==> src/rtl/ultrasonic_sequencer.sv <==
// Two-channel ultrasonic ranging sequencer.
// Fires a trigger pulse on the selected sensor, times the echo pulse width and
// presents the result on d/ch/timeout with a valid/ack handshake. After each
// accepted result a holdoff interval elapses; the first channel is followed
// automatically by the second, after which the block returns to idle.
//
// Optional feature macro: US_AUTO_RUN_EN -- when defined, the block starts a new
// pair by itself after HOLDOFF_CYCLES of idle time (start still starts at once).
//
// Ports:
//   CLKOUTD  clock, all state updates on its rising edge
//   reset    synchronous active-low reset
//   start    level request to run one measurement pair
//   ECHO0/1  pre-synchronised echo lines of sensors 0 and 1
//   ack      consumer acceptance of the current result
//   TRIG0/1  registered trigger pulses to sensors 0 and 1
//   d        measured echo width in cycles (cm)
//   ch       channel that produced d
//   valid    result on d/ch/timeout is held and valid
//   timeout  result is a fault (no echo rise, or width saturated)
//   busy     high whenever the sequencer is not idle
module ultrasonic_sequencer #(
  parameter int unsigned TRIG_CYCLES    = 10,
  parameter int unsigned RISE_TIMEOUT   = 200,
  parameter int unsigned HOLDOFF_CYCLES = 600
) (
  input  logic       CLKOUTD,
  input  logic       reset,
  input  logic       start,
  input  logic       ECHO0,
  input  logic       ECHO1,
  input  logic       ack,
  output logic       TRIG0,
  output logic       TRIG1,
  output logic [7:0] d,
  output logic       ch,
  output logic       valid,
  output logic       timeout,
  output logic       busy
);

  typedef enum logic [2:0] {
    StIdle, StTrig, StWaitRise, StMeasure, StReport, StHoldoff
  } state_e;

  // Terminal values of the shared phase timer (timer counts 0..N-1).
  localparam logic [15:0] TrigLast = 16'(TRIG_CYCLES - 1);
  localparam logic [15:0] RiseLast = 16'(RISE_TIMEOUT - 1);
  localparam logic [15:0] HoldLast = 16'(HOLDOFF_CYCLES - 1);

  state_e      state_q, state_d;
  logic        sel_q, sel_d;
  logic [15:0] timer_q, timer_d;
  logic [7:0]  meas_q, meas_d;
  logic [7:0]  d_q, d_d;
  logic        ch_q, ch_d;
  logic        valid_q, valid_d;
  logic        timeout_q, timeout_d;
  logic        trig0_q, trig0_d;
  logic        trig1_q, trig1_d;
  logic        echo_sel;

`ifdef US_AUTO_RUN_EN
  logic [15:0] idle_q, idle_d;
`endif

  assign echo_sel = sel_q ? ECHO1 : ECHO0;

  always_comb begin
    state_d   = state_q;
    sel_d     = sel_q;
    timer_d   = timer_q + 16'd1;
    meas_d    = meas_q;
    d_d       = d_q;
    ch_d      = ch_q;
    valid_d   = valid_q;
    timeout_d = timeout_q;
`ifdef US_AUTO_RUN_EN
    idle_d    = '0;
`endif

    unique case (state_q)
      StIdle: begin
        timer_d = '0;
`ifdef US_AUTO_RUN_EN
        idle_d = idle_q + 16'd1;
        if (start || idle_q == HoldLast) begin
          state_d = StTrig;
          idle_d  = '0;
        end
`else
        if (start) begin
          state_d = StTrig;
        end
`endif
      end
      StTrig: begin
        if (timer_q == TrigLast) begin
          state_d = StWaitRise;
          timer_d = '0;
        end
      end
      StWaitRise: begin
        // A rise on the final allowed cycle still wins over the timeout.
        if (echo_sel) begin
          state_d = StMeasure;
          meas_d  = 8'd1;
          timer_d = '0;
        end else if (timer_q == RiseLast) begin
          state_d   = StReport;
          d_d       = 8'd0;
          ch_d      = sel_q;
          timeout_d = 1'b1;
          valid_d   = 1'b1;
        end
      end
      StMeasure: begin
        timer_d = '0;
        if (!echo_sel) begin
          state_d   = StReport;
          d_d       = meas_q;
          ch_d      = sel_q;
          timeout_d = 1'b0;
          valid_d   = 1'b1;
        end else if (meas_q == 8'hff) begin
          // Echo still high past full scale: report saturation, ignore the rest.
          state_d   = StReport;
          d_d       = 8'hff;
          ch_d      = sel_q;
          timeout_d = 1'b1;
          valid_d   = 1'b1;
        end else begin
          meas_d = meas_q + 8'd1;
        end
      end
      StReport: begin
        timer_d = '0;
        if (ack && valid_q) begin
          state_d = StHoldoff;
          valid_d = 1'b0;
          sel_d   = ~sel_q;
        end
      end
      StHoldoff: begin
        if (timer_q == HoldLast) begin
          timer_d = '0;
          // sel is 1 here only after channel 0 finished: run channel 1 next.
          state_d = sel_q ? StTrig : StIdle;
        end
      end
      default: begin
        state_d = StIdle;
      end
    endcase

    // Triggers are decoded from the next state so the outputs are registered.
    trig0_d = (state_d == StTrig) && !sel_d;
    trig1_d = (state_d == StTrig) && sel_d;
  end

  always_ff @(posedge CLKOUTD) begin
    if (!reset) begin
      state_q   <= StIdle;
      sel_q     <= 1'b0;
      timer_q   <= '0;
      meas_q    <= '0;
      d_q       <= '0;
      ch_q      <= 1'b0;
      valid_q   <= 1'b0;
      timeout_q <= 1'b0;
      trig0_q   <= 1'b0;
      trig1_q   <= 1'b0;
    end else begin
      state_q   <= state_d;
      sel_q     <= sel_d;
      timer_q   <= timer_d;
      meas_q    <= meas_d;
      d_q       <= d_d;
      ch_q      <= ch_d;
      valid_q   <= valid_d;
      timeout_q <= timeout_d;
      trig0_q   <= trig0_d;
      trig1_q   <= trig1_d;
    end
  end

`ifdef US_AUTO_RUN_EN
  always_ff @(posedge CLKOUTD) begin
    if (!reset) begin
      idle_q <= '0;
    end else begin
      idle_q <= idle_d;
    end
  end
`endif

  assign TRIG0   = trig0_q;
  assign TRIG1   = trig1_q;
  assign d       = d_q;
  assign ch      = ch_q;
  assign valid   = valid_q;
  assign timeout = timeout_q;
  assign busy    = (state_q != StIdle);

endmodule

==> config.mk <==
export PLATFORM = asap7
export DESIGN_NAME = ultrasonic_sequencer
export DESIGN_NICKNAME = d
export VERILOG_FILES = /design/src/rtl/ultrasonic_sequencer.sv
export SDC_FILE = /design/constraint.sdc
export NUM_CORES = 1
export LEC_CHECK = 0
export CORE_MARGIN = 1
export CORE_UTILIZATION = 45
export CORNER = BC
export CTS_CLUSTER_DIAMETER = 10
export DETAILED_ROUTE_END_ITERATION = 8
export DONT_BUFFER_PORTS = 1
export GPL_ROUTABILITY_DRIVEN = 0
export PLACE_DENSITY = 0.71
export SETUP_SLACK_MARGIN = 20.0
export SYNTH_ARGS = -nofsm -noshare
export SYNTH_HDL_FRONTEND = slang
export SYNTH_SLANG_ARGS = --single-unit
export TNS_END_PERCENT = 50
==> constraint.sdc <==
# times in ps, capacitances in fF
create_clock -name CLKOUTD -period 325 [get_ports CLKOUTD]
set_clock_uncertainty 10 [all_clocks]
set_input_delay 48.75 -clock CLKOUTD [delete_from_list [all_inputs] [get_ports CLKOUTD]]
set_output_delay 48.75 -clock CLKOUTD [all_outputs]
set_load 0.5 [all_outputs]
# == Yosys cells after proc, flatten, opt, wreduce, memory -nomap -nowiden ==
# Index checks and enable logic that the tools add are counted.
# totals
regBits,41
out_inout_bits,14
in_bits,6
elab_cells,81
# op_classes
reduce_logical,12
n_eq_ne,17
add_sub_neg,2
mux,39
bitwise_logic,1
# ops
op,n
$pmux W16 S4,1
$mux W8,7
$mux W16,3
$pmux W8 S2,2
$mux W3,8
$pmux W3 S6,1
$add A16 B1 Y16 const B,1
$eq A16 B10 Y1 const B,1
$eq A16 B4 Y1 const B,1
$eq A16 B8 Y1 const B,1
$mux W1,14
$ne A2 B2 Y1 const B,6
$add A8 B1 Y8 const B,1
$eq A8 B8 Y1 const B,1
$reduce_and A4 Y1,2
$eq A3 B1 Y1 const B,2
$eq A3 B2 Y1 const B,2
$eq A3 B3 Y1 const B,2
$reduce_bool A3 Y1,2
$reduce_and A5 Y1,1
$pmux W1 S2,2
$logic_and A1 B1 Y1,3
$logic_not A3 Y1,1
$ne A3 B3 Y1 const B,1
5 further kinds,5

# == Longest topological paths before layout ==
# Gate-level depths: netlist of the first run.
# depth
ltp_word,6
mapped_depth,7
mapped_depth_nobuf,5

# == Worst setup path after synthesis of the first run ==
# Ideal clock, no wire load.
# synth_path
kind,register to register
startpoint,register timer_q[1]
endpoint,register timer_q[15]
path_stages_with_launch,7
period_less_slack_ps,240.8
setup_time_ps,15.2
t_required_ps,299.8
path_buffers,1
arrival_ps,215.6
setup_slack_ps,84.2
cell_sequence,DFFHQNx1 -> BUFx6f -> OR4x1 -> OR5x1 -> OR5x1 -> XOR2x2 -> AND3x2
# synth_between
elab_chain_cells,3
elab_cells_between_ends,7
cone_classes,1 x add/sub; 2 x eq/ne; 4 x mux
# synth_rtl
element,line,source
from (decl),53,"logic [15:0] timer_q, timer_d;"
from (signal assigned),176,timer_q <= timer_d;
$add A16 B1 Y16 (tied with other cells),72,timer_d = timer_q + 16'd1;
"$mux W16, on equally long branches","98, 105, 145",
$pmux W16 S4 *,82,unique case (state_q)
# Every way passes the cells marked *; elsewhere a longest branch is shown, timed or not.
# A chain may end at the register's enable or synchronous reset.

# == Worst setup path in the final report of the first run ==
# layout_path
startpoint,register timer_q[0]
endpoint,register timer_q[15]
# The elaborated chain is that of the path after synthesis.

==> impl_metrics.json, run 1 <==
{
  "critical_path_arrival_ps": 275,
  "detail-route-antenna-nets": 0,
  "worstPathRequired_ps": 346,
  "die_w_um": 10.2,
  "grt_setup_unrepaired": "false",
  "tns_ps": 0,
  "nets": 234,
  "cts_inserted_buffers": 5,
  "hold_viol_final": 0,
  "synth_top_area_share_pct": 39.5,
  "initial_core_util_pct": 45.9,
  "vias": 1969,
  "hpwl_um": 351,
  "ys_types": 29,
  "async_flop_share_pct": 0,
  "slowest_delay_ps": 57,
  "root_buffer": "BUFx2",
  "worstSkewPairLatency_ps": 41,
  "place_ws_ps": 72.0,
  "path_clk_slew_ps": 30,
  "drv_slew": 0,
  "ys_seq_elements": 41,
  "crit_fanout": 6,
  "path_buf_inv": 0,
  "drt_wl_total_um": 472,
  "dp_cells": 280,
  "dieArea_sq_um": 104,
  "drt-initial-drc-count": 44,
  "stdcell_count": 289,
  "setup_viol": 0,
  "synth.avg_cell_area_sq_um": 0.129,
  "fillCellCount": 347,
  "syn2layout_area_growth_pct": 5.49,
  "synth_comb_area_leader": "simple AND/OR/NAND/NOR gates",
  "status": "completed",
  "grt_use_total_pct": 5.98,
  "avgViaCountPerCell": 6.81,
  "synth-simple-area-share_pct": 32.1,
  "synthXorXnorAreaFrac_pct": 4.23,
  "path_cells": "OR4x1 -> OR5x1 -> OR5x1 -> XOR2x2 -> AND3x2",
  "die_h_um": 10.2,
  "io-pin-count": 20,
  "grt_pass1_wl_um": 801,
  "drc": 0,
  "worstSetupPathType": "reg2reg",
  "fin_crit_sh_pct": 78.1,
  "synth_fp_nets": 240,
  "cap_violations": 0,
  "grt_pass1_vias": 1893,
  "layout_min_cycle_time_ps": 254,
  "cpMostUsedCell": "OR5x1",
  "clock_sinks": 41,
  "r2r-start": "timer_q[0]",
  "fin_util_pct": 48.4,
  "syn_area_sq_um": 30.3,
  "fmax_mhz": 3940,
  "cts_buffer_depth": 2,
  "p_per_area_nw_per_um2": 10800,
  "hp-class": "in2reg",
  "synth-compound-area-share_pct": 16.6,
  "grt_max_degree": 19,
  "synth-seq-area-share_pct": 39.5,
  "min_from": "reset",
  "yosys_warnings": 1,
  "fin_ws_ps": 71.2,
  "crit_family": "simple AND/OR/NAND/NOR gates",
  "multi_input_area_sq_um": 16.1,
  "cts_resized": 0,
  "drive_gt1_share_pct": 18.8,
  "ir_drop_uv": 2550,
  "synth_area_leaders": "DFFHQNx1 39%, AND3x1 6.9%, AOI21x1 5.0%",
  "tritoncts": "done",
  "rows": 30,
  "critPathCaptureType": "register",
  "htreeDepth": 2,
  "yosys.area.top_type": "DFFHQNx1",
  "start_kind": "register",
  "p_leak_nw": 18.6,
  "ys.flop_type": "DFFHQNx1",
  "worstMarginPinSlew_ps": 82.3,
  "core_region_area_sq_um": 66.0,
  "seq_area_sq_um": 12.0,
  "crit_slowest_cell": "DFFHQNx1",
  "cp-startpoint": "timer_q[0]",
  "synth-adder-area-share_pct": 0,
  "portBuffers": 0,
  "diodes": 0,
  "drt_first_pass_iters": 3,
  "globalRouteOverflowTotal": 0,
  "wl_per_cell_um": 1.63,
  "slew_headroom_pct": 74.3,
  "syn_inst": 234
}
==> routing by layer <==
layer  track usage (%)  up-vias  wire length (um)
M4                2.48       14                39
M7                   0        -                 0
M1                   -      810                 -
M6                   0        0                 0
M2                13.1     1066               198
M5                1.88        0                11
M3                11.8       79               221
==> cells in the final DEF, fill, tap and decap left out <==
| cell | synthesis | final |
|---|---|---|
| BUFx24 | 0 | 1 |
| OR3x1 | 10 | 10 |
| BUFx4f | 1 | 1 |
| BUFx2 | 11 | 6 |
| AND4x1 | 12 | 12 |
| AO31x2 | 1 | 1 |
| INVx1 | 26 | 26 |
| NOR3x1 | 3 | 3 |
| DFFHQNx1 | 41 | 41 |
| OAI21x1 | 7 | 7 |
| NOR2x1 | 7 | 7 |
| INVx3 | 0 | 1 |
| AO21x1 | 10 | 10 |
| AOI211x1 | 2 | 2 |
| AND3x2 | 1 | 1 |
| AO221x1 | 1 | 1 |
| AND3x1 | 24 | 24 |
| OA21x2 | 4 | 4 |
| OR4x1 | 8 | 8 |
| OR2x2 | 2 | 2 |
| OA211x2 | 4 | 4 |
| NAND2x1 | 12 | 12 |
| XNOR2x2 | 3 | 3 |
| OR5x1 | 6 | 6 |
| AND5x1 | 4 | 4 |
| AND2x2 | 13 | 13 |
| OA31x2 | 1 | 1 |
| XOR2x2 | 5 | 5 |
| AOI21x1 | 13 | 13 |
==> cell usage after synthesis (all sizes together), types with 5 or more instances <==
master / number
AND2: 13
AND4: 12
NOR2: 7
AND3: 25
XOR2: 5
OR3: 10
DFFHQN: 41
INV: 26
OR5: 6
BUF: 14
NAND2: 12
OR4: 8
AO21: 10
AOI21: 13
OAI21: 7
==> cell families after synthesis <==
group / Yosys count
buf+inv: 40
xor+xnor: 8
simple gates: 102
flops: 41
compound gates: 43
==> power by group <==
part | switching (mW) | internal, mW | leakage [nW]
registers | 0.00253 | 0.190 | 6.75
logic | 0.00912 | 0.00501 | 11.0
clock network | 0.0659 | 0.0709 | 0.810
total | 0.0775 | 0.266 | 18.6
==> metrics by stage <==
stage | power [mW] | hold slack (ps) | cell area (sq um)
floorplan | 0.216 | 28.5 | 30.3
global placement | 0.213 | 29.9 | 30.9
detailed placement | 0.213 | 30.2 | 30.9
CTS | 0.344 | 7.52 | 32.0
global route | 0.350 | 4.34 | 32.0
finish | 0.344 | 7.95 | 32.0
==> flip-flops by register name, summed over array words and instances, names as in the netlist <==
signal	flops
state_q	3
sel_q	1
d	8
ch	1
meas_q	8
timer_q	16
valid	1
TRIG1	1
TRIG0	1
timeout	1
==> repair_timing <==
item	in CTS	in global routing
hold buffers	1	0
setup buffers	0	0
endpoints found under the hold margin	18	0
==> layout make-up <==
cell class / count / area share (%)
clock buffer: 7 / 2.87
timing repair buffer: 1 / 0.228
clock inverter: 1 / 0.228
multi-input combinational: 153 / 50.2
inverter: 26 / 3.56
sequential: 41 / 37.4
tap: 60 / 5.47
==> worst paths after layout <==
path / endpoint / slack, ps / cells past startpoint
hold reg to reg: meas_q[4] / 31 / 1
hold / removal: ch / 8 / 1
setup reg to reg: timer_q[15] / 71 / 5
setup / recovery: timer_q[15] / 71 / 5
No activity file was read; power rests on OpenSTA's default activity.
==> run 2, diff against run 1 <==
clock period = 260 ps   (was 325 ps; I/O delays follow)
==> impl_metrics.json, run 2 (same netlist as run 1, synthesis figures left out) <==
{
  "p_leak_nw": 19.7,
  "avgViaCountPerCell": 6.73,
  "fin_ws_ps": 26.8,
  "critPathCaptureType": "register",
  "setup_viol": 0,
  "fin_crit_sh_pct": 89.7,
  "cts_inserted_buffers": 5,
  "ir_drop_uv": 4020,
  "fin_util_pct": 49.4,
  "hold_viol_final": 0,
  "drt_first_pass_iters": 3,
  "fillCellCount": 356,
  "place_area_sq_um": 31.8,
  "multi_input_area_sq_um": 16.1,
  "detail-route-antenna-nets": 0,
  "rows": 30,
  "path_clk_slew_ps": 27,
  "top_register": "timer_q",
  "die_h_um": 10.2,
  "wl_per_cell_um": 1.62,
  "worstPathRequired_ps": 281,
  "crit_fanout": 6,
  "mostFrequentLayoutCells": "41 x DFFHQNx1, 26 x INVx1, 24 x AND3x1",
  "die_w_um": 10.2,
  "cts_buffer_depth": 2,
  "dp_cells": 290,
  "drc": 0,
  "p_total_mw": 0.393,
  "portBuffers": 0,
  "hpwl_um": 358,
  "drive_gt1_share_pct": 22.5,
  "min_from": "reset",
  "p_per_area_nw_per_um2": 12000,
  "dieArea_sq_um": 104,
  "tritoncts": "done",
  "io-pin-count": 20,
  "m2Wirelength_um": 198,
  "syn2layout_area_growth_pct": 7.80,
  "diodes": 0,
  "initial_core_util_pct": 45.9,
  "drt_wl_total_um": 486,
  "drt-initial-drc-count": 50,
  "hp-class": "in2reg",
  "start_kind": "register",
  "core_region_area_sq_um": 66.0,
  "grt_use_total_pct": 6.20,
  "layout_commonest_cell": "DFFHQNx1",
  "seq_area_sq_um": 12.0,
  "largest_reg_flops": 16,
  "dr_wl_m3_um": 227,
  "dr_wl_m4_um": 48,
  "clock_sinks": 41,
  "slew_headroom_pct": 73.6,
  "cts_resized": 0,
  "cp-startpoint": "timer_q[4]",
  "globalRouteOverflowTotal": 0,
  "worstMarginPinSlew_ps": 84.6,
  "status": "completed",
  "layout_min_cycle_time_ps": 233,
  "worstSetupPathType": "reg2reg",
  "r2r-start": "timer_q[4]",
  "tns_ps": 0,
  "stdcell_count": 300,
  "finalHoldWorstSlack_ps": 0.851,
  "grt_pass1_wl_um": 817,
  "topRoutingLayerUsed": "M5",
  "cap_violations": 0,
  "final_area_sq_um": 32.7,
  "vias": 2019,
  "grt_setup_unrepaired": "false",
  "htreeDepth": 2,
  "grt_pass1_vias": 1890,
  "grt_max_degree": 20,
  "critical_path_arrival_ps": 254,
  "root_buffer": "BUFx2",
  "nets": 246,
  "worstSkewPairLatency_ps": 39,
  "fmax_mhz": 4290,
  "place_ws_ps": 28.0,
  "drv_slew": 0,
  "post-cts-setup-buffer-count": 0
}
run 2: layout make-up:
class	count	area share, %
multi-input cells	153	49.2
inverters	26	3.48
flip-flops and latches	41	36.6
clock inverters	1	0.223
clock buffers	6	1.83
well taps	60	5.36
repair buffers	13	3.35
run 2: timing repair:
item	4_1_cts	5_1_grt
hold endpoints to repair	19	0
hold buffers	3	0
endpoints found under the setup margin	0	0
run 2: report_power, final:
part / internal [mW] / switching [mW] / leakage, nW / total [mW]
registers: 0.238 / 0.000726 / 6.75 / 0.238
clock network: 0.0543 / 0.0771 / 0.495 / 0.131
logic: 0.00831 / 0.0153 / 12.5 / 0.0236
total: 0.300 / 0.0931 / 19.7 / 0.393
run 2: critical path: stages (launching register included):
cell	delay (ps)
DFFHQNx1	53
OR4x1	32
OR5x1	47
OR5x1	36
XOR2x2	26
AND3x2	20
run 2: path summary, 6_finish.rpt:
| path | endpoint | slack (ps) | depth (start not counted) |
|---|---|---|---|
| setup reg to reg | timer_q[15] | 27 | 5 |
| hold reg to reg | timeout | 32 | 1 |
| hold / removal | state_q[2] | 0.9 | 2 |
| setup / recovery | timer_q[15] | 27 | 5 |
run 2: routing by layer:
metal	GRT usage, %	vias to the layer above
M4	2.44	10
M3	12.0	80
M7	0	-
M5	1.88	0
M6	0	0
M1	-	833
M2	14.0	1096
==> run 3, diff against run 2 <==
RECOVER_POWER = 100   (was default)
==> impl_metrics.json, run 3 (same netlist as run 1, synthesis figures left out) <==
{
  "status": "completed",
  "internal-power_mw": 0.300,
  "fmax_mhz": 4290,
  "switching_share_pct": 23.7,
  "finalHoldWorstSlack_ps": 0.851,
  "grt_max_degree": 20,
  "ir_drop_uv": 4010,
  "avgViaCountPerCell": 6.74,
  "grt_pass1_wl_um": 817,
  "drt_wl_total_um": 486,
  "worstSkewPairLatency_ps": 39,
  "rows": 30,
  "globalRouteOverflowTotal": 0,
  "crit_slowest_cell": "DFFHQNx1",
  "dr_wl_m4_um": 48,
  "drc": 0,
  "die_h_um": 10.2,
  "setup_viol": 0,
  "worstMarginPinSlew_ps": 84.6,
  "reg2reg_depth": 5,
  "fillCellCount": 359,
  "cts_inserted_buffers": 5,
  "vias": 2021,
  "layout_commonest_cell": "DFFHQNx1",
  "grt_pass1_vias": 1890,
  "start_kind": "register",
  "root_buffer": "BUFx2",
  "worstSetupPathType": "reg2reg",
  "tritoncts": "done",
  "core_region_area_sq_um": 66.0,
  "hp-class": "in2reg",
  "post-cts-setup-buffer-count": 0,
  "portBuffers": 0,
  "p_clk_share_pct": 33.4,
  "p_leak_nw": 19.6,
  "clock_sinks": 41,
  "top_register": "timer_q",
  "seq_area_sq_um": 12.0,
  "tns_ps": 0,
  "initial_core_util_pct": 45.9,
  "sequentialPowerShare_pct": 60.7,
  "worstPathRequired_ps": 281,
  "grt_use_total_pct": 6.20,
  "detail-route-antenna-nets": 0,
  "min_from": "reset",
  "drive_gt1_share_pct": 22.5,
  "drt_first_pass_iters": 3,
  "critical_path_arrival_ps": 254,
  "crit_fanout": 6,
  "nets": 246,
  "fin_crit_sh_pct": 89.7,
  "slew_headroom_pct": 73.6,
  "rr_endpoint": "timer_q[15]",
  "mostFrequentLayoutCells": "41 x DFFHQNx1, 26 x INVx1, 24 x AND3x1",
  "die_w_um": 10.2,
  "r2r_setup_slack_ps": 27,
  "m2Wirelength_um": 198,
  "wl_per_cell_um": 1.62,
  "path_clk_slew_ps": 27,
  "multi_input_area_sq_um": 16.1,
  "min_to": "state_q[2]",
  "diodes": 0,
  "comb_power_share_pct": 5.9,
  "cap_violations": 0,
  "place_ws_ps": 28.0,
  "grt_setup_unrepaired": "false",
  "critPathCaptureType": "register",
  "hold_viol_final": 0,
  "slowest_delay_ps": 53,
  "fin_ws_ps": 26.9,
  "io-pin-count": 20,
  "layout_min_cycle_time_ps": 233,
  "hpwl_um": 358,
  "min_path_cells": 2,
  "htreeDepth": 2,
  "r2r-start": "timer_q[4]",
  "syn2layout_area_growth_pct": 7.65,
  "path_cells": "OR4x1 -> OR5x1 -> OR5x1 -> XOR2x2 -> AND3x2",
  "cpMostUsedCell": "OR5x1",
  "dieArea_sq_um": 104,
  "largest_reg_flops": 16,
  "dr_wl_m3_um": 228,
  "fin_util_pct": 49.4,
  "p_sw_mw": 0.0930,
  "cts_buffer_depth": 2,
  "drt-initial-drc-count": 50,
  "drv_slew": 0,
  "p_per_area_nw_per_um2": 12000
}
[run 3: cell types whose count changed in the layout (fill, tap and decap cells not counted)]
cell,change
BUFx3,-3
BUFx2,+3
[run 3: metal layers]
metal	part of all wire [%]	global-route usage, %
M7	0	0
M6	0	0
M5	2.1	1.88
M4	9.9	2.44
M3	47	12.0
M2	41	14.0
[run 3: per-stage QoR]
stage / power (mW) / instances / instance area (sq um)
3_3_place_gp: 0.268 / 290 / 31.8
5_1_grt: 0.402 / 300 / 32.6
2_1_floorplan: 0.270 / 234 / 30.3
3_5_place_dp: 0.268 / 290 / 31.8
6_report: 0.393 / 300 / 32.6
4_1_cts: 0.396 / 300 / 32.7
[run 3: repair_timing]
| action | in CTS | in global routing |
|---|---|---|
| hold buffers | 3 | 0 |
| resized for setup | 0 | 0 |
| hold endpoints to repair | 19 | 0 |
[run 3: worst max path at each step]
stage,slack (ps),startpoint,end,depth (start not counted)
after global routing,23,timer_q[4],timer_q[15],5
after CTS,28,timer_q[4],timer_q[15],5
final,27,timer_q[4],timer_q[15],5
after global placement,31,timer_q[4],timer_q[15],5
after detailed placement,28,timer_q[4],timer_q[15],5
after floorplan,22,timer_q[0],timer_q[15],6
[run 3: critical path: cells and delay by family (launching register included)]
family	cells	cell delay, ps
and+or+nand+nor	4	135
DFF	1	52
xor gates and xnor gates	1	26
[run 3: cell type report]
type | instances | share of cell area [%]
inverters | 26 | 3.49
multi-input cells | 153 | 49.2
well taps | 60 | 5.36
flip-flops and latches | 41 | 36.7
clock buffers | 6 | 1.83
repair buffers | 13 | 3.22
clock inverters | 1 | 0.224
[run 3: power groups by stage]
stage / clock [mW] / sequential [mW] / combinational (mW)
after floorplan: 0 / 0.248 / 0.0217
after global placement: 0 / 0.248 / 0.0202
after detailed placement: 0 / 0.248 / 0.0201
after CTS: 0.134 / 0.238 / 0.0237
after global routing: 0.139 / 0.239 / 0.0245
final: 0.131 / 0.238 / 0.0232
